$ cat src/rtl/rpn_eval_core.sv
// Postfix (RPN) evaluator: operands and operator characters arrive on two
// strobe/ack channels and are evaluated on an internal LIFO.
module rpn_eval_core #(
    parameter int DATA_W = 32,
    parameter int IN_W   = 8,
    parameter int DEPTH  = 16,
    parameter int CNT_W  = $clog2(DEPTH + 1)
) (
    input  logic              CLK,
    input  logic              RST,
    input  logic [7:0]        INPUT_SIGN,
    input  logic              SIGN_STB,
    output logic              SIGN_ACK,
    input  logic [IN_W-1:0]   INPUT_NUMBER,
    input  logic              NUMBER_STB,
    output logic              NUMBER_ACK,
    output logic              BUSY,
    output logic              READY,
    output logic [DATA_W-1:0] OUT,
    output logic              ERROR,
    output logic [1:0]        ERR_CODE,
    output logic [CNT_W-1:0]  LEVEL
);

    localparam int IDX_W = (DEPTH > 1) ? $clog2(DEPTH) : 1;

    localparam logic [7:0] CH_ADD = 8'h2B;
    localparam logic [7:0] CH_SUB = 8'h2D;
    localparam logic [7:0] CH_MUL = 8'h2A;
    localparam logic [7:0] CH_EQ  = 8'h3D;

    typedef enum logic [1:0] {
        S_IDLE,
        S_PUSH,
        S_EXEC,
        S_FAULT
    } state_e;

    state_e             state_q, state_d;
    logic [CNT_W-1:0]   level_q, level_d;
    logic               sign_ack_q, sign_ack_d;
    logic               num_ack_q, num_ack_d;
    logic               ready_q, ready_d;
    logic [DATA_W-1:0]  out_q, out_d;
    logic [1:0]         err_q, err_d;
    logic [IN_W-1:0]    opnd_q, opnd_d;
    logic [7:0]         op_q, op_d;

    logic [DATA_W-1:0]  stack_q [DEPTH];
    logic               wr_en;
    logic [IDX_W-1:0]   wr_idx;
    logic [DATA_W-1:0]  wr_data;

    logic [CNT_W-1:0]   lvl_m1, lvl_m2;
    logic [IDX_W-1:0]   idx_a, idx_b;
    logic [DATA_W-1:0]  op_a, op_b, alu;
    logic               is_arith, is_eq;

    assign lvl_m1 = level_q - CNT_W'(1);
    assign lvl_m2 = level_q - CNT_W'(2);
    assign idx_b  = lvl_m1[IDX_W-1:0];
    assign idx_a  = lvl_m2[IDX_W-1:0];
    assign op_b   = stack_q[idx_b];
    assign op_a   = stack_q[idx_a];

    assign is_arith = (op_q == CH_ADD) || (op_q == CH_SUB) || (op_q == CH_MUL);
    assign is_eq    = (op_q == CH_EQ);

    always_comb begin
        alu = op_a + op_b;
        if (op_q == CH_SUB) alu = op_a - op_b;
        if (op_q == CH_MUL) alu = op_a * op_b;
    end

    always_comb begin
        state_d    = state_q;
        level_d    = level_q;
        sign_ack_d = 1'b0;
        num_ack_d  = 1'b0;
        ready_d    = ready_q;
        out_d      = out_q;
        err_d      = err_q;
        opnd_d     = opnd_q;
        op_d       = op_q;
        wr_en      = 1'b0;
        wr_idx     = level_q[IDX_W-1:0];
        wr_data    = DATA_W'(opnd_q);
        case (state_q)
            S_IDLE: begin
                if (SIGN_STB) begin
                    sign_ack_d = 1'b1;
                    op_d       = INPUT_SIGN;
                    ready_d    = 1'b0;
                    out_d      = '0;
                    state_d    = S_EXEC;
                end else if (NUMBER_STB) begin
                    num_ack_d = 1'b1;
                    opnd_d    = INPUT_NUMBER;
                    ready_d   = 1'b0;
                    out_d     = '0;
                    state_d   = S_PUSH;
                end
            end
            S_PUSH: begin
                if (level_q == CNT_W'(DEPTH)) begin
                    err_d   = 2'd2;
                    state_d = S_FAULT;
                end else begin
                    wr_en   = 1'b1;
                    level_d = level_q + CNT_W'(1);
                    state_d = S_IDLE;
                end
            end
            S_EXEC: begin
                unique case (1'b1)
                    is_arith: begin
                        if (level_q < CNT_W'(2)) begin
                            err_d   = 2'd1;
                            state_d = S_FAULT;
                        end else begin
                            wr_en   = 1'b1;
                            wr_idx  = idx_a;
                            wr_data = alu;
                            level_d = lvl_m1;
                            state_d = S_IDLE;
                        end
                    end
                    is_eq: begin
                        if (level_q == CNT_W'(1)) begin
                            out_d   = op_b;
                            ready_d = 1'b1;
                            level_d = '0;
                            state_d = S_IDLE;
                        end else begin
                            err_d   = 2'd3;
                            state_d = S_FAULT;
                        end
                    end
                    default: begin
                        err_d   = 2'd3;
                        state_d = S_FAULT;
                    end
                endcase
            end
            S_FAULT: begin
                // keep draining upstream: one ack per two cycles, data dropped
                if (!(sign_ack_q || num_ack_q)) begin
                    if (SIGN_STB) begin
                        sign_ack_d = 1'b1;
                    end else if (NUMBER_STB) begin
                        num_ack_d = 1'b1;
                    end
                end
            end
            default: state_d = S_IDLE;
        endcase
    end

    always_ff @(posedge CLK) begin
        if (RST) begin
            state_q    <= S_IDLE;
            level_q    <= '0;
            sign_ack_q <= 1'b0;
            num_ack_q  <= 1'b0;
            ready_q    <= 1'b0;
            out_q      <= '0;
            err_q      <= 2'd0;
            opnd_q     <= '0;
            op_q       <= '0;
        end else begin
            state_q    <= state_d;
            level_q    <= level_d;
            sign_ack_q <= sign_ack_d;
            num_ack_q  <= num_ack_d;
            ready_q    <= ready_d;
            out_q      <= out_d;
            err_q      <= err_d;
            opnd_q     <= opnd_d;
            op_q       <= op_d;
        end
    end

    always_ff @(posedge CLK) begin
        if (wr_en) begin
            stack_q[wr_idx] <= wr_data;
        end
    end

    assign SIGN_ACK   = sign_ack_q;
    assign NUMBER_ACK = num_ack_q;
    assign BUSY       = (state_q != S_IDLE);
    assign ERROR      = (state_q == S_FAULT);
    assign READY      = ready_q;
    assign OUT        = out_q;
    assign ERR_CODE   = err_q;
    assign LEVEL      = level_q;

endmodule
$ cat config.mk
export PLATFORM = asap7
export DESIGN_NAME = rpn_eval_core
export DESIGN_NICKNAME = d
export VERILOG_FILES = /design/src/rtl/rpn_eval_core.sv
export SDC_FILE = /design/constraint.sdc
export NUM_CORES = 2
export LEC_CHECK = 0
export ABC_AREA = 0
export BUFFER_PORTS_ARGS = -buffer_cell BUFx2_ASAP7_75t_R
export CORE_UTILIZATION = 65
export CORNER = TC
export CTS_CLUSTER_DIAMETER = 5
export DETAILED_ROUTE_END_ITERATION = 8
export PLACE_DENSITY = 0.95
export SLEW_MARGIN = 20
export SYNTH_ARGS = -nofsm -noshare
export SYNTH_HDL_FRONTEND = slang
export SYNTH_SLANG_ARGS = --single-unit
$ cat constraint.sdc
# times in ps, capacitances in fF
create_clock -name CLK -period 2260 [get_ports CLK]
set_clock_uncertainty 10 [all_clocks]
set_input_delay 226 -clock CLK [delete_from_list [all_inputs] [get_ports CLK]]
set_output_delay 226 -clock CLK [all_outputs]
set_load 1 [all_outputs]
Yosys cells after proc, flatten, opt, wreduce, memory -nomap -nowiden. Memory sizes are Yosys's and may differ from the RTL's. Index checks and enable logic that the tools add are counted.

Memory bits (writable): 512. Output and inout bits: 44. Memories kept: 1. Bits in read-only memories: 0. Latch bits: 0. Register bits: 60. Logic and storage cells: 99.

Memory list: stack_q (depth 16, width 32, rd ports 2, clocked after memory_dff 0, wr ports 1, RTL line 49) `logic [DATA_W-1:0] stack_q [DEPTH];`.

$lt $le $gt $ge: 1. Divide/modulo/power cells: 0. Multiply operators: 1. Reduce and logical (&&, ||, !) cells: 14. Equal/unequal tests: 19. Mux-type cells: 48. Add/subtract/negate cells: 5. Shift operators: 0. Bitwise logic cells: 1.

Operators by type and width (number): $mux W32 (9); $pmux W32 S2 (1); $add A32 B32 Y32 (1); $eq A8 B6 Y1 const B (4); $mul A32 B32 Y32 (1); $sub A32 B32 Y32 (1); $pmux W5 S2 (2); $ne A3 B3 Y1 const B (6); $mux W2 (8); $mux W5 (3); $mux W1 (14); $mux W4 (3); $pmux W2 S2 (3); $ne A2 B2 Y1 const B (4); $pmux W1 S2 (4); $reduce_and A4 Y1 (2); $pmux W2 S3 (1); $reduce_bool A2 Y1 (3); $add A5 B1 Y5 const B (1); $eq A5 B1 Y1 const B (1); $eq A5 B5 Y1 const B (1); $lt A5 B2 Y1 const B (1); $reduce_and A5 Y1 (1); $sub A5 B1 Y5 const B (1); 9 further kinds (13).

Depth between registers and ports, before layout. An unclocked memory read counts as a cell.

Word-level depth: 8. Gate-level depth with buffers: 57.

Worst setup path after synthesis. OpenSTA, ideal clock, no wires.

Path kind: reg-to-reg. Start point: reg level_q[1] (netlist: LEVEL[1]). End point: mem stack_q[7][30]. Arrival: 1842.6 ps. Data required time: 2229.9 ps. Library setup time: 20.1 ps. Slack: 387.3 ps. Cell stages (with the launch flop): 58. Cell sequence: DFFHQNx1 BUFx6f BUFx6f BUFx6f BUFx4f BUFx3 BUFx3 BUFx2 BUFx2 OA211x2 OR3x1 AO32x1 BUFx2 BUFx2 NAND2x1 FAx1 FAx1 INVx1 [... 22 more ...] OA21x2 MAJx2 MAJx2 OA21x2 OA222x2 OA21x2 MAJx2 MAJx2 OA211x2 OR3x1 MAJx2 MAJx2 MAJx2 MAJx2 XNOR2x2 OA211x2 BUFx2 AO21x1.

Cells in the longest elaborated chain, start to end: 8. Elaborated cells between the ends (all ways): 22. Classes of those cells: add/sub (4); mul (1); order compare (1); eq/ne (1); mux (14); memory (1).

RTL lines: start: declaration (RTL line 40) `logic [CNT_W-1:0] level_q, level_d;`; start signal: assignment (RTL line 172) `level_q <= level_d;`; branches (longest 8 deep; another with $mem_v2 Z16 W32); end: declaration (RTL line 49).

Parallel ways; which one is timed is not known.

Worst setup path in the final report.
Start point: reg level_q[0] (netlist: LEVEL[0]). End point: mem stack_q[2][30].

Same word-level chain as after synthesis.

==> reports/summary.log <==
[placement] number of port buffers 63
[clock_tree] buffers from clock root to sink, at most 3
[clock_tree] # Post-CTS Setup Buffers 0
[timing] fin worst setup slack 108 ps
[route] detailed-route via count 60,612
[clock_tree] CTS H-tree lvls 3
[floorplanning] die width 36.2 um
[timing] maximum achievable frequency 465 MHz
[logic_synthesis] portion of synthesized cell area occupied by the leading cell type 0.219
[floorplanning] Core Region 1160 um^2
[global_routing] GR Overflow Total 0
[floorplanning] initial core utilization 0.655
[clock_tree] number of CTS-inserted buffers 79
[clock_tree] Clock Sink Count 572
[clock_tree] clk slew on worst S/H paths 13 ps
[floorplanning] floorplan row count 126
[logic_synthesis] yosys warns 1
[floorplanning] area enclosed by the die boundary 1310 um^2
[timing] Hold Violations, Final 0
[global_routing] global-route wire length before repair 31,000 um
[logic_synthesis] sequential fraction of the synthesis area 0.219
[route] Via density 9.02
[timing] Final setup viols 0
[route] DR pass1 iterations 6
[route] post-detailed-route DRC marker count 0
[clock_tree] number of cells upsized or downsized after cts 0
[logic_synthesis] number of nets in the synthesized netlist 7,046
[worst_setup_path] startpoint type of the worst setup path flip-flop
[floorplanning] number of top-level pins 64
[timing] Tmin final 2152 ps
[placement] placed wire-length estimate 13,800 um
[worst_setup_path] most frequent cell on the critical path MAJx2
[layout] number of antenna repair diodes 0
[placement] Routability Congestion 0.641
[layout] Area Overhead vs Synth 2.85%
[route] Initial DRC Count 2,121
[worst_setup_path] classification of the worst setup path reg2reg
[timing] accumulated negative setup slack 0 ps
[clock_tree] cts-stage hold buffer count 0
[worst_hold_path] path category of the worst min-delay check reg2reg
[route] average wire length per cell after detail routing 3.17 um
[logic_synthesis] area leader, netlist DFFHQNx1
[layout] Fill cells 4,451
[run] number of max-capacitance violations reported 0
[worst_setup_path] endpoint arrival time on the critical path 2230 ps
[timing] actual transition at the worst max-transition pin 250 ps
[worst_setup_path] endpoint type of the worst setup path flip-flop
[worst_setup_path] worst reg2reg path endpoint stack_q[2][30]
[clock_tree] latest clock arrival within the worst-skew pair 111 ps
[timing] portion of the clock cycle consumed by the worst path in the final layout 0.952
[global_routing] Tot GR Track Use 0.189
[clock_tree] clock root buffer BUFx8
[floorplanning] height of the chip 36.2 um
[global_routing] vias in the first global route 55,471
[logic_synthesis] register bit total from synthesis 572
[layout] # nets final 6,747
[layout] fraction of layout cells with a size suffix above 1 0.350
[worst_setup_path] cells on worst reg2reg path 51
[logic_synthesis] Netlist cell types 52
[global_routing] largest net degree at the start of global routing 191
[logic_synthesis] mean post-synth cell area 0.115 um^2
[logic_synthesis] cell area after synthesis 760 um^2
[worst_setup_path] cell at the slowest stage of the critical path DFFHQNx3
[worst_setup_path] capturing element of the worst setup path stack_q[2][30]
[route] Routed Antenna Nets 0
[timing] setup repair after global routing missed its margin false
[worst_setup_path] WP data required 2338 ps
[clock_tree] clock tree from TritonCTS done
[placement] worst slack at placement 197 ps
[logic_synthesis] top area cells in the synthesized netlist DFFHQNx1 (22%), FAx1 (11%), AND2x2 (9.2%), AO21x1 (8.1%), NAND2x1 (6.5%)
[route] Routed WL 21,300 um
[timing] Rel. slew slack 0.219
[logic_synthesis] number of standard cells after synthesis 6,633
[timing] final number of max-transition violations 0
[worst_setup_path] worst setup slack for register-to-register paths 108 ps
[worst_setup_path] Critical Path Start LEVEL[0]
[status] result of the run completed
[worst_setup_path] maximum fanout along the worst path 92
[worst_setup_path] Crit path largest cell delay 109 ps
[worst_setup_path] source of the worst register-to-register timing path LEVEL[0]
[cells by family after synthesis]
logic type | synth area share
DFF | 0.219
buffers and inverters | 0.108
adders and majority gates | 0.115
AOI/OAI and AO/OA | 0.247
xor gates and xnor gates | 0.0638
and+or+nand+nor | 0.247
[cell usage in the layout (no fill, tap or decap), types with 10 or more instances in the layout]
master    netlist  final
XOR2x2         79     79
BUFx2         468     71
OAI22x1        60     60
MAJx2          56     56
BUFx10          0     10
INVx3           0     11
OA211x2       408    408
BUFx16f         0     72
DFFHQNx1      572    569
AO221x1        28     28
AOI211x1       22     22
BUFx3          35     65
OR4x1          41     41
OA222x2        29     29
AND3x1        128    128
FAx1          393    393
NAND2x1       562    562
OA21x2        185    185
BUFx24          0     10
OA22x2         38     38
NOR2x1        295    295
AND2x2        798    798
AO21x1        700    700
XNOR2x2       220    220
OAI21x1        97     97
OR5x1          14     14
AO32x1         27     27
INVx1         967    965
AO31x2         20     20
OR2x2          69     69
AOI21x1        37     37
OR3x1         154    154
AO22x1         13     13
AO21x2         11     11
AND4x1         22     22
[critical path, delay by kind of cell (launching register included)]
| kind | cells | cell delay (ps) |
|---|---|---|
| adder cells (fa/ha/maj) | 15 | 625 |
| AO/OA/AOI/OAI | 16 | 534 |
| buffers and inverters | 9 | 372 |
| AND/OR/NAND/NOR | 9 | 307 |
| flip-flops | 1 | 109 |
| XOR/XNOR | 2 | 77 |
[final cells by class]
| cell class | instances | area [um^2] | share of cell area |
|---|---|---|---|
| timing repair buffer | 143 | 13.8 | 0.0177 |
| inverter | 969 | 42.5 | 0.0543 |
| multi-input combinational | 4569 | 511 | 0.654 |
| clock buffer | 108 | 30.0 | 0.0384 |
| tap | 316 | 9.21 | 0.0118 |
| sequential | 572 | 167 | 0.213 |
| clock inverter | 40 | 8.46 | 0.0108 |
[flip-flops by register name, summed over array words and instances (netlist names)]
name / flops
SIGN_ACK: 1
ERR_CODE: 2
READY: 1
LEVEL: 5
NUMBER_ACK: 1
OUT: 32
opnd_q: 8
op_q: 8
stack_q: 512
state_q: 2
[Yosys cell counts, drive strengths merged]
cell type / number
AO22: 14
MAJ: 56
AO21: 711
FA: 393
AND3: 129
AO31: 20
OR3: 154
NOR3: 6
OR2: 69
NAND2: 564
AO211: 7
XNOR2: 222
OR4: 42
OA211: 408
OA222: 29
DFFHQN: 572
AND4: 22
OA21: 185
OA22: 38
XOR2: 80
AOI22: 9
INV: 969
OAI22: 60
OA33: 9
AO221: 28
OA31: 4
OA221: 1
AND2: 801
BUF: 523
OR5: 14
AOI21: 37
NAND3: 5
AOI211: 22
NOR2: 296
AND5: 7
AOI221: 3
AO32: 27
OAI21: 97
[layer usage]
| layer | part of all wire | wire [um] | vias up | track usage |
|---|---|---|---|---|
| M1 | - | - | 20163 | - |
| M2 | 0.24 | 5060 | 31960 | 0.382 |
| M3 | 0.49 | 10400 | 7199 | 0.393 |
| M4 | 0.21 | 4390 | 1223 | 0.0736 |
| M5 | 0.062 | 1310 | 57 | 0.0699 |
| M6 | 0.0046 | 98 | 10 | 0.00425 |
| M7 | 0.00071 | 15 | - | 0.00211 |
[worst min-delay path by stage]
stage | from | end | cells past startpoint
2_1_floorplan | stack_q[11][23] | stack_q[11][23] | 1
3_3_place_gp | stack_q[3][25] | stack_q[3][25] | 1
3_5_place_dp | stack_q[11][25] | stack_q[11][25] | 1
4_1_cts | stack_q[11][25] | stack_q[11][25] | 1
5_1_grt | stack_q[11][25] | stack_q[11][25] | 1
6_report | stack_q[11][25] | stack_q[11][25] | 1
[through the flow]
stage	std cells	util	cell area [um^2]	hold WS (ps)
after floorplan	6633	-	760	39.5
after global placement	6560	0.638	741	41.3
after detailed placement	6560	0.638	741	41.6
after CTS	6708	0.671	779	42.1
after global routing	6717	0.673	782	43.9
final	6717	0.673	782	42.7
Power is not shown: default switching activity piles up to over one toggle a cycle in this logic, so the estimate is an artifact.
